## src/rtl/mmio_uart_tx.sv

```systemverilog
// mmio_uart_tx: zero-wait-state memory-mapped 8N1 serial transmitter.
// A 4-byte register window sits at BASE_ADDR: TXDATA, STATUS, CTRL and a reserved byte.
// Bytes written to TXDATA are queued in a small FIFO and shifted out LSB first on tx.
// The read-data port is named dout because "do" is a reserved word in SystemVerilog.
// Optional feature macro: MMIO_UART_TX_PARITY_EN. When it is defined, an even-parity
// bit is sent between the data bits and the stop bit.

module mmio_uart_tx #(
    parameter logic [15:0] BASE_ADDR    = 16'hFF00,
    parameter int unsigned CLKS_PER_BIT = 16,
    parameter int unsigned FIFO_DEPTH   = 4
) (
    input  logic        clk,
    input  logic        rst,
    input  logic [15:0] addr,
    input  logic [7:0]  di,
    input  logic        we,
    output logic [7:0]  dout,
    output logic        sel,
    output logic        tx
);

    localparam int unsigned PTR_W  = (FIFO_DEPTH > 1) ? $clog2(FIFO_DEPTH) : 1;
    localparam int unsigned CNT_W  = $clog2(FIFO_DEPTH + 1);
    localparam int unsigned BAUD_W = (CLKS_PER_BIT > 1) ? $clog2(CLKS_PER_BIT) : 1;

    localparam logic [1:0] OFF_TXDATA = 2'd0;
    localparam logic [1:0] OFF_STATUS = 2'd1;
    localparam logic [1:0] OFF_CTRL   = 2'd2;

    typedef enum logic [2:0] {
        S_IDLE,
        S_START,
        S_DATA,
`ifdef MMIO_UART_TX_PARITY_EN
        S_PARITY,
`endif
        S_STOP
    } state_e;

    // Register state
    state_e              state_q,    state_d;
    logic [BAUD_W-1:0]   baud_q,     baud_d;
    logic [2:0]          bit_idx_q,  bit_idx_d;
    logic [7:0]          shift_q,    shift_d;
    logic                tx_q,       tx_d;
    logic [PTR_W-1:0]    wr_ptr_q,   wr_ptr_d;
    logic [PTR_W-1:0]    rd_ptr_q,   rd_ptr_d;
    logic [CNT_W-1:0]    count_q,    count_d;
    logic                overflow_q, overflow_d;
    logic                enable_q,   enable_d;
    logic [7:0]          mem_q [FIFO_DEPTH];
    logic [7:0]          mem_d [FIFO_DEPTH];
`ifdef MMIO_UART_TX_PARITY_EN
    logic                parity_q,   parity_d;
`endif

    // Decode and handshake helpers
    logic [16:0] addr_ext_c;
    logic [1:0]  reg_off_c;
    logic        wr_txdata_c;
    logic        wr_ctrl_c;
    logic        fifo_full_c;
    logic        fifo_empty_c;
    logic        pop_c;
    logic        push_c;
    logic        ovf_evt_c;
    logic        baud_last_c;
    logic [7:0]  head_c;
    logic [4:0]  count5_c;
    logic [3:0]  count_sat_c;
    logic [7:0]  status_c;

    // Address window decode; 17-bit compare so a window near the top of memory does not wrap.
    always_comb begin
        addr_ext_c  = {1'b0, addr};
        sel         = (addr_ext_c >= {1'b0, BASE_ADDR}) &&
                      (addr_ext_c <= ({1'b0, BASE_ADDR} + 17'd3));
        reg_off_c   = 2'(addr - BASE_ADDR);
        wr_txdata_c = we && sel && (reg_off_c == OFF_TXDATA);
        wr_ctrl_c   = we && sel && (reg_off_c == OFF_CTRL);
    end

    // FIFO status, push/pop arbitration and baud terminal count
    always_comb begin
        fifo_full_c  = (count_q == CNT_W'(FIFO_DEPTH));
        fifo_empty_c = (count_q == '0);
        pop_c        = (state_q == S_IDLE) && enable_q && !fifo_empty_c;
        push_c       = wr_txdata_c && (!fifo_full_c || pop_c);
        ovf_evt_c    = wr_txdata_c && !push_c;
        baud_last_c  = (baud_q == BAUD_W'(CLKS_PER_BIT - 1));
        head_c       = mem_q[rd_ptr_q];
    end

    // FIFO pointers, occupancy, sticky overflow and enable
    always_comb begin
        mem_d      = mem_q;
        wr_ptr_d   = wr_ptr_q;
        rd_ptr_d   = rd_ptr_q;
        count_d    = count_q;
        overflow_d = overflow_q;
        enable_d   = enable_q;

        if (push_c) begin
            mem_d[wr_ptr_q] = di;
            wr_ptr_d        = wr_ptr_q + PTR_W'(1);
        end
        if (pop_c) begin
            rd_ptr_d = rd_ptr_q + PTR_W'(1);
        end
        case ({push_c, pop_c})
            2'b10:   count_d = count_q + CNT_W'(1);
            2'b01:   count_d = count_q - CNT_W'(1);
            default: count_d = count_q;
        endcase

        // An overflow in the same cycle as a clear request leaves the flag set.
        if (ovf_evt_c) begin
            overflow_d = 1'b1;
        end else if (wr_ctrl_c && di[1]) begin
            overflow_d = 1'b0;
        end
        if (wr_ctrl_c) begin
            enable_d = di[0];
        end
    end

    // TX framing FSM: next state, baud counter, shifter and line value
    always_comb begin
        state_d   = state_q;
        baud_d    = baud_q;
        bit_idx_d = bit_idx_q;
        shift_d   = shift_q;
        tx_d      = tx_q;
`ifdef MMIO_UART_TX_PARITY_EN
        parity_d  = parity_q;
`endif

        case (state_q)
            S_IDLE: begin
                baud_d = '0;
                tx_d   = 1'b1;
                if (pop_c) begin
                    state_d   = S_START;
                    shift_d   = head_c;
                    bit_idx_d = 3'd0;
                    tx_d      = 1'b0;
`ifdef MMIO_UART_TX_PARITY_EN
                    parity_d  = ^head_c;
`endif
                end
            end
            S_START: begin
                baud_d = baud_q + BAUD_W'(1);
                if (baud_last_c) begin
                    baud_d  = '0;
                    state_d = S_DATA;
                    tx_d    = shift_q[0];
                end
            end
            S_DATA: begin
                baud_d = baud_q + BAUD_W'(1);
                if (baud_last_c) begin
                    baud_d = '0;
                    if (bit_idx_q == 3'd7) begin
`ifdef MMIO_UART_TX_PARITY_EN
                        state_d = S_PARITY;
                        tx_d    = parity_q;
`else
                        state_d = S_STOP;
                        tx_d    = 1'b1;
`endif
                    end else begin
                        shift_d   = shift_q >> 1;
                        tx_d      = shift_q[1];
                        bit_idx_d = bit_idx_q + 3'd1;
                    end
                end
            end
`ifdef MMIO_UART_TX_PARITY_EN
            S_PARITY: begin
                baud_d = baud_q + BAUD_W'(1);
                if (baud_last_c) begin
                    baud_d  = '0;
                    state_d = S_STOP;
                    tx_d    = 1'b1;
                end
            end
`endif
            S_STOP: begin
                baud_d = baud_q + BAUD_W'(1);
                tx_d   = 1'b1;
                if (baud_last_c) begin
                    baud_d  = '0;
                    state_d = S_IDLE;
                end
            end
            default: begin
                state_d = S_IDLE;
                baud_d  = '0;
                tx_d    = 1'b1;
            end
        endcase
    end

    // Control and datapath registers with synchronous reset
    always_ff @(posedge clk) begin
        if (rst) begin
            state_q    <= S_IDLE;
            baud_q     <= '0;
            bit_idx_q  <= '0;
            shift_q    <= '0;
            tx_q       <= 1'b1;
            wr_ptr_q   <= '0;
            rd_ptr_q   <= '0;
            count_q    <= '0;
            overflow_q <= 1'b0;
            enable_q   <= 1'b1;
`ifdef MMIO_UART_TX_PARITY_EN
            parity_q   <= 1'b0;
`endif
        end else begin
            state_q    <= state_d;
            baud_q     <= baud_d;
            bit_idx_q  <= bit_idx_d;
            shift_q    <= shift_d;
            tx_q       <= tx_d;
            wr_ptr_q   <= wr_ptr_d;
            rd_ptr_q   <= rd_ptr_d;
            count_q    <= count_d;
            overflow_q <= overflow_d;
            enable_q   <= enable_d;
`ifdef MMIO_UART_TX_PARITY_EN
            parity_q   <= parity_d;
`endif
        end
    end

    // FIFO storage; contents are meaningless while count is zero, so no reset
    always_ff @(posedge clk) begin
        mem_q <= mem_d;
    end

    // Combinational read mux; count field saturates at 15 for a 16-deep FIFO
    always_comb begin
        count5_c    = 5'(count_q);
        count_sat_c = (count5_c > 5'd15) ? 4'hF : count5_c[3:0];
        status_c    = {count_sat_c, overflow_q, (state_q != S_IDLE), fifo_empty_c, fifo_full_c};
        dout        = 8'h00;
        if (sel) begin
            case (reg_off_c)
                OFF_STATUS: dout = status_c;
                OFF_CTRL:   dout = {7'b0, enable_q};
                default:    dout = 8'h00;
            endcase
        end
    end

    assign tx = tx_q;

endmodule

```

## config.mk

```make
export PLATFORM = asap7
export DESIGN_NAME = mmio_uart_tx
export DESIGN_NICKNAME = d
export VERILOG_FILES = /design/src/rtl/mmio_uart_tx.sv
export SDC_FILE = /design/constraint.sdc
export NUM_CORES = 1
export LEC_CHECK = 0
export BUFFER_PORTS_ARGS = -buffer_cell BUFx2_ASAP7_75t_R
export CAP_MARGIN = 5
export CELL_PAD_IN_SITES_DETAIL_PLACEMENT = 0
export CELL_PAD_IN_SITES_GLOBAL_PLACEMENT = 2
export CORE_MARGIN = 2
export CORE_UTILIZATION = 41
export CORNER = BC
export DETAILED_ROUTE_END_ITERATION = 10
export GPL_TIMING_DRIVEN = 0
export PLACE_DENSITY = 0.9
export REMOVE_ABC_BUFFERS = 1
export SYNTH_ARGS = -nofsm -noshare
export SYNTH_HDL_FRONTEND = slang
export SYNTH_SLANG_ARGS = --single-unit
```

## constraint.sdc

```tcl
# times in ps, capacitances in fF
create_clock -name clk -period 710 [get_ports clk]
set_clock_uncertainty 20 [all_clocks]
set_input_delay 35.5 -clock clk [delete_from_list [all_inputs] [get_ports clk]]
set_output_delay 35.5 -clock clk [all_outputs]
set_load 1 [all_outputs]
```

# Word-level counts from Yosys, hierarchy flattened
# Cells that the tools add are included.
[totals]
reg_bits = 60
latchBits = 0
ram_bits = 0
romBits = 0
in_bits = 27
out_inout_bits = 10
wordCells = 101
n_memories = 0
[op_classes]
add_sub_neg = 7
n_mul = 0
div_mod_pow = 0
order_cmp = 5
eq_ne = 16
n_shift = 0
n_mux = 30
bitwise = 3
reduce_logical = 26
[ops]
columns = ["cell", "count"]
rows = [
  ["$mux W8", 6],
  ["$bwmux W32", 1],
  ["$mux W3", 8],
  ["$bmux W8 S2", 1],
  ["$demux W8 S2", 1],
  ["$ge A16 B16 Y1 const B", 1],
  ["$le A16 B16 Y1 const B", 1],
  ["$pmux W8 S2", 1],
  ["$pmux W7 S2", 1],
  ["$ne A2 B2 Y1 const B", 6],
  ["$pmux W3 S2", 2],
  ["$pmux W3 S4", 1],
  ["$logic_and A1 B1 Y1", 10],
  ["$mux W7", 1],
  ["$add A3 B1 Y3 const B", 2],
  ["$eq A3 B2 Y1 const B", 2],
  ["$eq A3 B3 Y1 const B", 2],
  ["$ge A3 B3 Y1 const B", 2],
  ["$logic_not A3 Y1", 2],
  ["$mux W1", 6],
  ["$not A2 Y3", 2],
  ["$reduce_bool A2 Y1", 3],
  ["$reduce_or A3 Y1", 2],
  ["$reduce_and A5 Y1", 1],
  ["17 further kinds", 22],
]

# Longest topological paths before layout
# Gate-level depths: netlist (run 1).
[depth]
depth_word = 8
depth_mapped = 9
mapped_depth_nobuf = 6

# Worst setup path after synthesis (run 1)
# Ideal clock, no wire load.
[synth_path]
path_type = "register to register"
from = "register count_q[2]"
to = "register mem_q[7] (netlist bit)"
setup_ps = 15.0
arrival_ps = 217.7
required_time_ps = 675.0
path_slack_ps = 457.2
stages_incl_launch_ff = 9
n_path_buf = 2
synth_period_minus_slack_ps = 252.8
cell_sequence = "DFFHQNx1 -> INVx1 -> OA211x2 -> OR5x1 -> OR3x1 -> BUFx6f -> BUFx12f -> NAND2x1 -> OA21x2"
[synth_between]
elab_chain_cells = 5
word_cells_on_any_way = 7
cone_classes = "eq/ne: 1; reduce/logical: 6"
[synth_lines]
columns = ["element", "line", "text"]
rows = [
  ["from (decl)", "49", "logic [CNT_W-1:0] count_q, count_d;"],
  ["from (signal assigned)", "230", "count_q <= count_d;"],
  ["$logic_not A3 Y1", "87", "fifo_empty_c = (count_q == '0);"],
  ["$logic_not A1 Y1", "88", "pop_c = (state_q == S_IDLE) && enable_q && !fifo_empty_c;"],
  ["$logic_and A1 B1 Y1", "88", ""],
  ["$logic_or A1 B1 Y1 (*)", "89", "push_c = wr_txdata_c && (!fifo_full_c || pop_c);"],
  ["$logic_and A1 B1 Y1 (*)", "89", ""],
  ["to (signal assigned)", "241", "mem_q <= mem_d;"],
  ["to (decl)", "52", "logic [7:0] mem_q [FIFO_DEPTH];"],
]
# Mark *: on every way between the ends. The rest lies on a longest branch, timed or not.
# A chain may end at the register's enable or synchronous reset.

# Worst setup path in the final report (run 1)
[layout_path]
from = "register state_q[1]"
to = "register mem_q[4] (netlist bit)"
[layout_between]
elab_chain_cells = 5
[layout_lines]
columns = ["element", "line", "text"]
rows = [
  ["from (decl)", "42", "state_e state_q, state_d;"],
  ["from (signal assigned)", "223", "state_q <= state_d;"],
  ["$logic_not A3 Y1", "88", ""],
  ["$logic_and A1 B1 Y1 (2 in series)", "88", ""],
  ["$logic_or A1 B1 Y1", "89", ""],
  ["$logic_and A1 B1 Y1", "89", ""],
]
# No other way between the ends.

==> results of run 1 <==
==> worst max-delay path, cell delays in order, from the launching register on <==
cell,delay [ps]
DFFHQNx1,63
NAND2x1,24
OA211x2,34
OR5x1,41
OR3x1,61
NAND2x1,20
OA21x2,18
==> layout by cell type (no fill, tap or decap), types with 4 or more instances in the layout <==
cell type  count
AND3x1        11
INVx1         36
NOR2x1        28
DFFHQNx1      59
OR5x1          5
AO21x1        19
AND4x1         7
OR4x1          4
OA21x2        43
BUFx2         63
NAND2x1       56
OR3x1          9
AND2x2        10
OA211x2       20
==> metrics by stage <==
stage / utilization / instance area (µm²) / hold WS, ps / setup slack, ps
3_5_place_dp: 0.4463 / 47.72 / 20.90 / 413.1
2_1_floorplan: - / 42.95 / 10.76 / 435.0
3_3_place_gp: 0.4463 / 47.72 / 20.40 / 415.0
5_1_grt: 0.4795 / 51.28 / 3.516 / 402.9
6_report: 0.4795 / 51.28 / 5.394 / 412.9
4_1_cts: 0.4795 / 51.28 / 4.844 / 413.9
==> area by class of cell <==
class | count | area (µm²)
repair buffers | 54 | 3.937
multi-input cells | 241 | 24.13
flip-flops and latches | 59 | 17.20
clock buffers | 12 | 1.764
tie cells | 1 | 0.04374
inverters | 36 | 1.575
well taps | 76 | 2.216
clock inverters | 4 | 0.4082
fillers | 584 | 55.65
==> metal layers <==
layer / part of all wire / track usage
M7: 0 / 0
M6: 0 / 0
M5: 0.047 / 0.01529
M4: 0.053 / 0.01980
M3: 0.46 / 0.08531
M2: 0.44 / 0.1096
==> cells in the mapped netlist, types with 3 or more instances <==
cell type,instances,share of area
OA21x2,43,0.097
OR3x1,9,0.017
XNOR2x2,3,0.011
OR5x1,5,0.013
AOI21x1,3,0.0077
AO21x1,19,0.037
DFFHQNx1,59,0.38
OR4x1,4,0.0090
OR2x2,3,0.0058
AND4x1,7,0.016
OA211x2,20,0.051
NOR2x1,28,0.054
NAND2x1,56,0.11
AND2x2,10,0.019
INVx1,36,0.035
BUFx2,19,0.031
BUFx6f,5,0.016
AND3x1,11,0.021
==> path summary, 6_finish.rpt <==
path / slack, ps / from / endpoint
setup / recovery: 413 / state_q[1] / mem_q[4]
hold / removal: 5 / addr[0] / enable_q
setup reg to reg: 413 / state_q[1] / mem_q[4]
hold reg to reg: 21 / bit_idx_q[2] / bit_idx_q[2]
==> cells by family after synthesis <==
logic type / after synthesis / synth area share
buf+inv: 61 / 0.08717
xor+xnor: 5 / 0.01769
other cells: 1 / 0.0009649
simple gates: 141 / 0.2866
compound gates: 95 / 0.2280
flops: 59 / 0.3795
==> what timing repair did <==
action                                  4_1_cts  5_1_grt
hold buffers                                 19        0
endpoints found under the hold margin        36        0
setup buffers                                 0        0
endpoints found under the setup margin        0        0
==> report_power, final <==
group / internal (mW) / leakage, nW / total, mW / switching (mW)
Sequential: 0.145 / 8.29 / 0.168 / 0.0230
Clock: 0.0685 / 1.86 / 0.125 / 0.0561
Combinational: 0.0742 / 22.6 / 0.126 / 0.0516
==> registers in the layout (all words and copies together), names as in the netlist, 2 cells and up <==
signal and flops:
baud_q 4, wr_ptr_q 2, count_q 3, state_q 2, rd_ptr_q 2, shift_q 8, mem_q 32, bit_idx_q 3
==> parameters.txt, run 1 <==
Parameter                              Value

Floorplanning
  Number of standard-cell rows in the floorplan ... 38
  Core region area ... 106.9 µm²
  Horiz. Die Dim ... 14.51 µm
  Initial Utilization ... 0.4239
  Die boundary height ... around 15 µm
  Number of top-level pins ... 37
  Die area ... about 210 µm²

Layout
  Number of nets in the finished design ... around 430
  Number of antenna cells inserted ... 0
  Final std cells w/o fill ... ~480
  Fraction of layout cells with a size suffix above 1 ... 0.3882
  Layout-stage area growth over the synthesis result ... 13.12%

GRT
  Global route overflow ... 0
  Via count of the first global-routing pass ... 2789
  Wire length of the first global-routing pass ... roughly 1300 µm
  Global-route usage over all layers ... 0.04694
  Largest net degree at the start of global routing ... 34

Detailed routing
  Final Routed Wirelength ... 813 µm
  Vias per Instance ... 6.395
  Final ANT Viol Nets ... 0
  Detailed-router iteration count before antenna repair ... 3
  DRT iter0 DRCs ... 82
  Average wire length per cell after detail routing ... 1.683 µm
  M2 wire length ... between 300 and 400 µm
  Post-detailed-route DRC marker count ... 0
  WL M4 ... ~43 µm
  M3 routed WL ... roughly 370 µm
  Overall via count from detail_route ... 3089

Clock network
  Clock sinks ... slightly below 60
  TritonCTS buffer count ... 9
  Master cell of the clock root buffer ... BUFx2
  CTS-repair resized insts ... 0
  CTS clk-pin slew, worst paths ... 26 ps
  TritonCTS clock tree ... done
  Clock latency reported for the late side of the worst-skew pair ... 47 ps
  Largest buffer count on any clock path ... 2
  Count of H-tree levels built during CTS ... 3

Worst setup path
  Class of the most critical setup path ... reg2reg
  Arrival time of data at the critical path endpoint ... 315 ps
  Required time at the worst-slack endpoint ... 728 ps
  Critical Path End Type ... flip-flop
  Startpoint types ... flip-flop
  Cell depth of the worst flop-to-flop path ... 6
  Crit Path Max Fanout ... 17

STA
  Final clock period utilization by the worst path ... 0.4184
  Setup repair after global routing missed its margin ... false
  Peak clock frequency supported by timing ... 3366 MHz
  Setup TNS after final layout ... 0 ps
  Post-layout min period ... 297.1 ps
  Max-slew headroom ... 0.3405
  Slew Limit Fails ... 0
  Pin slew with the least headroom to its limit ... 211.1 ps
  Setup-failing EPs final ... 0
  Count of final hold-check violations ... 0

Logic synthesis
  Share of flip-flops with an asynchronous set or reset after synthesis ... 0
  Predominant post-synthesis flop cell ... DFFHQNx1
  Avg Synthesized Cell Area ... 0.1252 µm²
  Register area share after synthesis ... 0.3795
  Ys Warns ... 1
  Number of register bits inferred by synthesis ... 59
  Distinct cell type count of the synthesized netlist ... 35
  Synth Instances ... roughly 360
  Cell area after technology mapping ... 45.33 µm²

Place
  HPWL reported at the end of detailed placement ... around 570 µm
  Buffers added on ports ... 35
  Total instance count after detailed placement ... 448
  Weighted congestion reported at the end of routability-driven placement ... about 0.52

Outcome
  Status ... finished clean

Power
  Total design power ... between 0.4 and 0.5 mW
  Maximum VDD drop ... 3479 µV
  Pwr per Cell Area ... 8164 nW/µm²
  Pleak ... between 30 and 40 nW

Job
  Max-cap violations ... 0

Hold path
  HP Class ... in2reg
  Number of stages on the worst hold path ... 4
Note: power is estimated with default switching activity, not from simulation.
==> run 2: changes to the inputs <==
--- a/config.mk
+++ b/config.mk
@@ -5,16 +5,17 @@
 export SDC_FILE = /design/constraint.sdc
 export NUM_CORES = 1
 export LEC_CHECK = 0
+export ABC_AREA = 1
 export BUFFER_PORTS_ARGS = -buffer_cell BUFx2_ASAP7_75t_R
 export CAP_MARGIN = 5
 export CELL_PAD_IN_SITES_DETAIL_PLACEMENT = 0
 export CELL_PAD_IN_SITES_GLOBAL_PLACEMENT = 2
 export CORE_MARGIN = 2
-export CORE_UTILIZATION = 41
+export CORE_UTILIZATION = 34
 export CORNER = BC
 export DETAILED_ROUTE_END_ITERATION = 10
 export GPL_TIMING_DRIVEN = 0
-export PLACE_DENSITY = 0.9
+export PLACE_DENSITY = 0.81
 export REMOVE_ABC_BUFFERS = 1
 export SYNTH_ARGS = -nofsm -noshare
 export SYNTH_HDL_FRONTEND = slang
==> constraint.sdc (replaced) <==
# times in ps, capacitances in fF
create_clock -name clk -period 250 [get_ports clk]
set_clock_uncertainty 20 [all_clocks]
set_input_delay 12.5 -clock clk [delete_from_list [all_inputs] [get_ports clk]]
set_output_delay 12.5 -clock clk [all_outputs]
set_load 1 [all_outputs]
==> run 2 against run 1 <==
Compared with the run above:
- global-route usage fell by 0.23 points
- largest power group is now combinational cells
- largest cell class unchanged
- first-iteration DRC count rose by 35%
- count of clock-buffer cells in the layout rose by 3
- area after synthesis rose by 0.97%
- setup slack got worse by 400 ps
- fmax rose by 23%
- register-to-register slack got worse by 400 ps
- sequential share of layout area fell by 2.5 points
- final cell count rose by 14%
- final area rose by 8.3%
- clock power rose to 3.0 times the previous value
- highest routed layer unchanged
==> parameters.txt, run 2 <==
Parameter                              Value

Layout
  Largest registers ranked by flip-flop count ... mem_q: 32 flops, shift_q: 8 flops, baud_q: 4 flops
  Most flops, register ... mem_q
  Fraction of layout cells with a size suffix above 1 ... 0.3220 (-0.06624)
  Number of antenna cells inserted ... 0 (unchanged)
  Commonest non-fill, non-tap cell in the layout ... BUFx2
  Number of nets in the finished design ... 491 (+14%)
  Most used cells in the layout excluding fill and tap cells ... BUFx2, AO21x1, INVx1
  Max FFs per register ... 32 (unchanged)
  Layout-stage area growth over the synthesis result ... 21.34%

Clock network
  Count of H-tree levels built during CTS ... 3 (unchanged)
  TritonCTS buffer count ... 9 (unchanged)
  TritonCTS clock tree ... done
  Clock sinks ... 59 (unchanged)
  Clock latency reported for the late side of the worst-skew pair ... 46 ps (about the same)
  CTS clk-pin slew, worst paths ... 16 ps (-11 ps)
  Master cell of the clock root buffer ... BUFx4
  Largest buffer count on any clock path ... 2 (unchanged)

Hold path
  HP Class ... in2reg
  Number of stages on the worst hold path ... 6 (+2)
  Endpoint with the worst hold slack ... mem_q[27]
  Start point of the worst min-delay path ... di[3]

Detailed routing
  DRT iter0 DRCs ... 111 (+35%)
  Average wire length per cell after detail routing ... 1.539 µm (-8.6%)
  Vias per Instance ... 5.877 (-8.1%)
  Final ANT Viol Nets ... 0 (unchanged)
  Overall via count from detail_route ... 3250 (+5.2%)
  Post-detailed-route DRC marker count ... 0 (unchanged)
  Detailed-router iteration count before antenna repair ... 3 (unchanged)
  Final Routed Wirelength ... 851 µm (+4.7%)

Logic synthesis
  Post-synthesis xor/xnor area fraction ... 0 (-0.01769)
  Register area share after synthesis ... 0.3759 (-0.003627)
  Largest area contributor in the synthesized netlist ... DFFHQNx1
  Avg Synthesized Cell Area ... 0.1192 µm² (-4.8%)
  Fraction of the mapped netlist area in simple logic gates ... 0.2593 (-0.02727)
  Synth Instances ... 384 (+6.1%)
  Ys Warns ... 1 (unchanged)
  Ranking of synthesized cells by area ... DFFHQNx1, AO21x1, OAI21x1
  Distinct cell type count of the synthesized netlist ... 26 (-26%)
  Predominant post-synthesis flop cell ... DFFHQNx1
  Adder and majority gate portion of the synthesized area ... 0 (unchanged)
  Dominant combinational cell family by area after synthesis ... compound AO/OA/AOI/OAI gates
  Share of flip-flops with an asynchronous set or reset after synthesis ... 0 (unchanged)
  Compound-cell area share of the yosys netlist ... 0.2705 (+0.04242)
  Number of register bits inferred by synthesis ... 59 (unchanged)
  Ranking of synthesized cells by instance count ... AO21x1, INVx1, DFFHQNx1, NOR2x1, NAND2x1
  Most repeated cell in the gate-level netlist after synthesis ... AO21x1
  Cell area after technology mapping ... 45.77 µm² (+0.97%)
  Yosys top cell area share ... 0.3759 (-0.003627)

Power
  Sequential group share of total power ... 0.357 (-0.045)
  Pleak ... 35.22 nW (+7.4%)
  Cell Int Power ... 0.9478 mW (+230%)
  Clock share of power ... 0.263 (-0.035)
  Pwr per Cell Area ... 25830 nW/µm² (+220%)
  Total design power ... 1.435 mW (+240%)
  Maximum VDD drop ... 6828 µV (+96%)
  Part of the power in combinational logic ... 0.380 (+0.079)
  Switching Power ... 0.4868 mW (+270%)
  Switching power share of the total ... 0.3393 (+0.02710)

Worst setup path
  Highest cell delay on the worst timing path ... 48 ps (-16 ps)
  Cell depth of the worst flop-to-flop path ... 11 (+5)
  FF-to-FF End ... mem_q[20]
  Slowest-stage cell, CP ... DFFHQNx2
  Cell family with most CP delay ... simple AND/OR/NAND/NOR gates
  Critical Path End Type ... flip-flop
  Required time at the worst-slack endpoint ... 266 ps (-462 ps)
  Startpoint types ... flip-flop
  Slack of the worst reg-to-reg path ... 9 ps (-404 ps)
  Cell seen most often among critical-path stages ... NAND2x2
  Crit Path Max Fanout ... 11 (-6)
  Ordered list of cells on the worst path ... AND2x4 > NAND2x2 > AND2x4 > NAND2x2 > NAND2x2 > NAND2x2 > NOR2x2 > NAND2x2 > BUFx6f > NAND2x1 > OAI21x1
  Arrival time of data at the critical path endpoint ... 257 ps (-59 ps)
  Class of the most critical setup path ... reg2reg
  Worst flop-to-flop path startpoint ... count_q[0]
  Buffers & Inverters on Critical Path ... 1 (+1)

Floorplanning
  Number of standard-cell rows in the floorplan ... 42 (+11%)
  Core region area ... 130.4 µm² (+22%)
  Number of top-level pins ... 37 (unchanged)
  Horiz. Die Dim ... 15.60 µm (+7.5%)
  Die area ... 243.4 µm² (+16%)
  Die boundary height ... 15.60 µm (+7.5%)
  Initial Utilization ... 0.3509 (-0.07303)

Place
  Weighted congestion reported at the end of routability-driven placement ... 0.5142 (-0.92%)
  Worst slack after detailed placement ... -37.98 ps (-451.1 ps)
  Buffers added on ports ... 35 (unchanged)
  HPWL reported at the end of detailed placement ... 606.6 µm (+6.4%)

STA
  Worst path setup slack after routing ... 9.415 ps (-403.5 ps)
  Setup TNS after final layout ... 0 ps (unchanged)
  Max-slew headroom ... 0.6732 (+0.3327)
  Slew Limit Fails ... 0 (unchanged)
  Post-layout min period ... 240.6 ps (-56.48 ps)
  Peak clock frequency supported by timing ... 4157 MHz (+23%)
  Setup-failing EPs final ... 0 (unchanged)
  Final clock period utilization by the worst path ... 0.9623 (+0.5439)
  Setup repair after global routing missed its margin ... false
  Pin slew with the least headroom to its limit ... 104.6 ps (-106.5 ps)
  Count of final hold-check violations ... 0 (unchanged)

GRT
  Wire length of the first global-routing pass ... 1425 µm (+9.2%)
  Global route overflow ... 0 (unchanged)
  Largest net degree at the start of global routing ... 21 (-38%)
  Global-route usage over all layers ... 0.04463 (-0.002306)
  Via count of the first global-routing pass ... 3208 (+15%)

Job
  Max-cap violations ... 0 (unchanged)

Outcome
  Status ... finished clean
==> run 2: cell count changes after synthesis, sizes merged, moves of 10 or more <==
cell,delta
BUF,-12
NOR2,+12
AO21,+50
OAI21,+29
INV,+29
OA211,-10
OA21,-38
==> run 2: area by class of cell <==
cell class / instances / area (µm²)
Sequential cell: 59 / 17.23
Clock buffer: 15 / 2.289
Multi-Input combinational cell: 246 / 24.30
Tie cell: 1 / 0.04374
Timing Repair Buffer: 82 / 6.167
Clock inverter: 1 / 0.07290
Fill cell: 688 / 74.90
Tap cell: 84 / 2.449
Inverter: 65 / 2.974
==> run 2: how the worst max path moves through the flow <==
stage               slack, ps  startpoint         end  depth (start not counted)
global route              0.3  count_q[0]   mem_q[20]                         11
detailed placement        -38  count_q[0]   mem_q[20]                         10
CTS                         8  state_q[0]  shift_q[5]                          8
finish                      9  count_q[0]   mem_q[20]                         11
floorplan                 -11  count_q[0]   mem_q[16]                         10
global placement          -38  count_q[0]   mem_q[20]                         10
==> run 2: worst min-delay path: cells and delay by family <==
family | cells | cell delay (ps)
buf+inv | 4 | 44
simple gates | 1 | 10
compound gates | 1 | 13
==> run 2: repair_timing <==
item,in CTS,in global routing
hold endpoints to repair,41,1
endpoints found under the setup margin,34,10
pin swaps,3,0
hold buffers,37,1
setup buffers,8,1
resized for setup,3,2
==> run 2: per-layer routing <==
layer | part of all wire | global-route usage | wire, µm | up-vias
M4 | 0.043 | 0.01750 | 37 | 36
M3 | 0.47 | 0.08805 | 396 | 86
M2 | 0.43 | 0.09281 | 363 | 1736
M6 | 0 | 0 | 0 | 0
M5 | 0.063 | 0.01974 | 54 | 0
M1 | - | - | - | 1392
M7 | 0 | 0 | 0 | -
==> run 2: kinds of logic (layout without fill, tap and decap cells) <==
logic type	count (synthesis)	count (layout)
AND/OR/NAND/NOR	123	123
AO/OA/AOI/OAI	123	123
flip-flops	59	59
buffers and inverters	78	163
other	1	1
==> run 2: metrics by stage <==
stage               hold slack [ps]  cell area (µm²)  utilization  instances
detailed placement            7.570            49.44       0.3791        490
global route                  1.313            55.54       0.4258        553
floorplan                    -12.77            44.44            -        371
finish                        1.883            55.54       0.4258        553
CTS                          0.3432            55.35       0.4243        551
global placement              7.805            49.44       0.3791        490
==> run 2: power by group through the flow <==
| stage | sequential [mW] | combinational [mW] | clock [mW] |
|---|---|---|---|
| after floorplan | 0.516 | 0.455 | 0 |
| after global placement | 0.526 | 0.507 | 0 |
| after detailed placement | 0.525 | 0.509 | 0 |
| after CTS | 0.514 | 0.544 | 0.381 |
| after global routing | 0.517 | 0.578 | 0.393 |
| final | 0.513 | 0.545 | 0.377 |
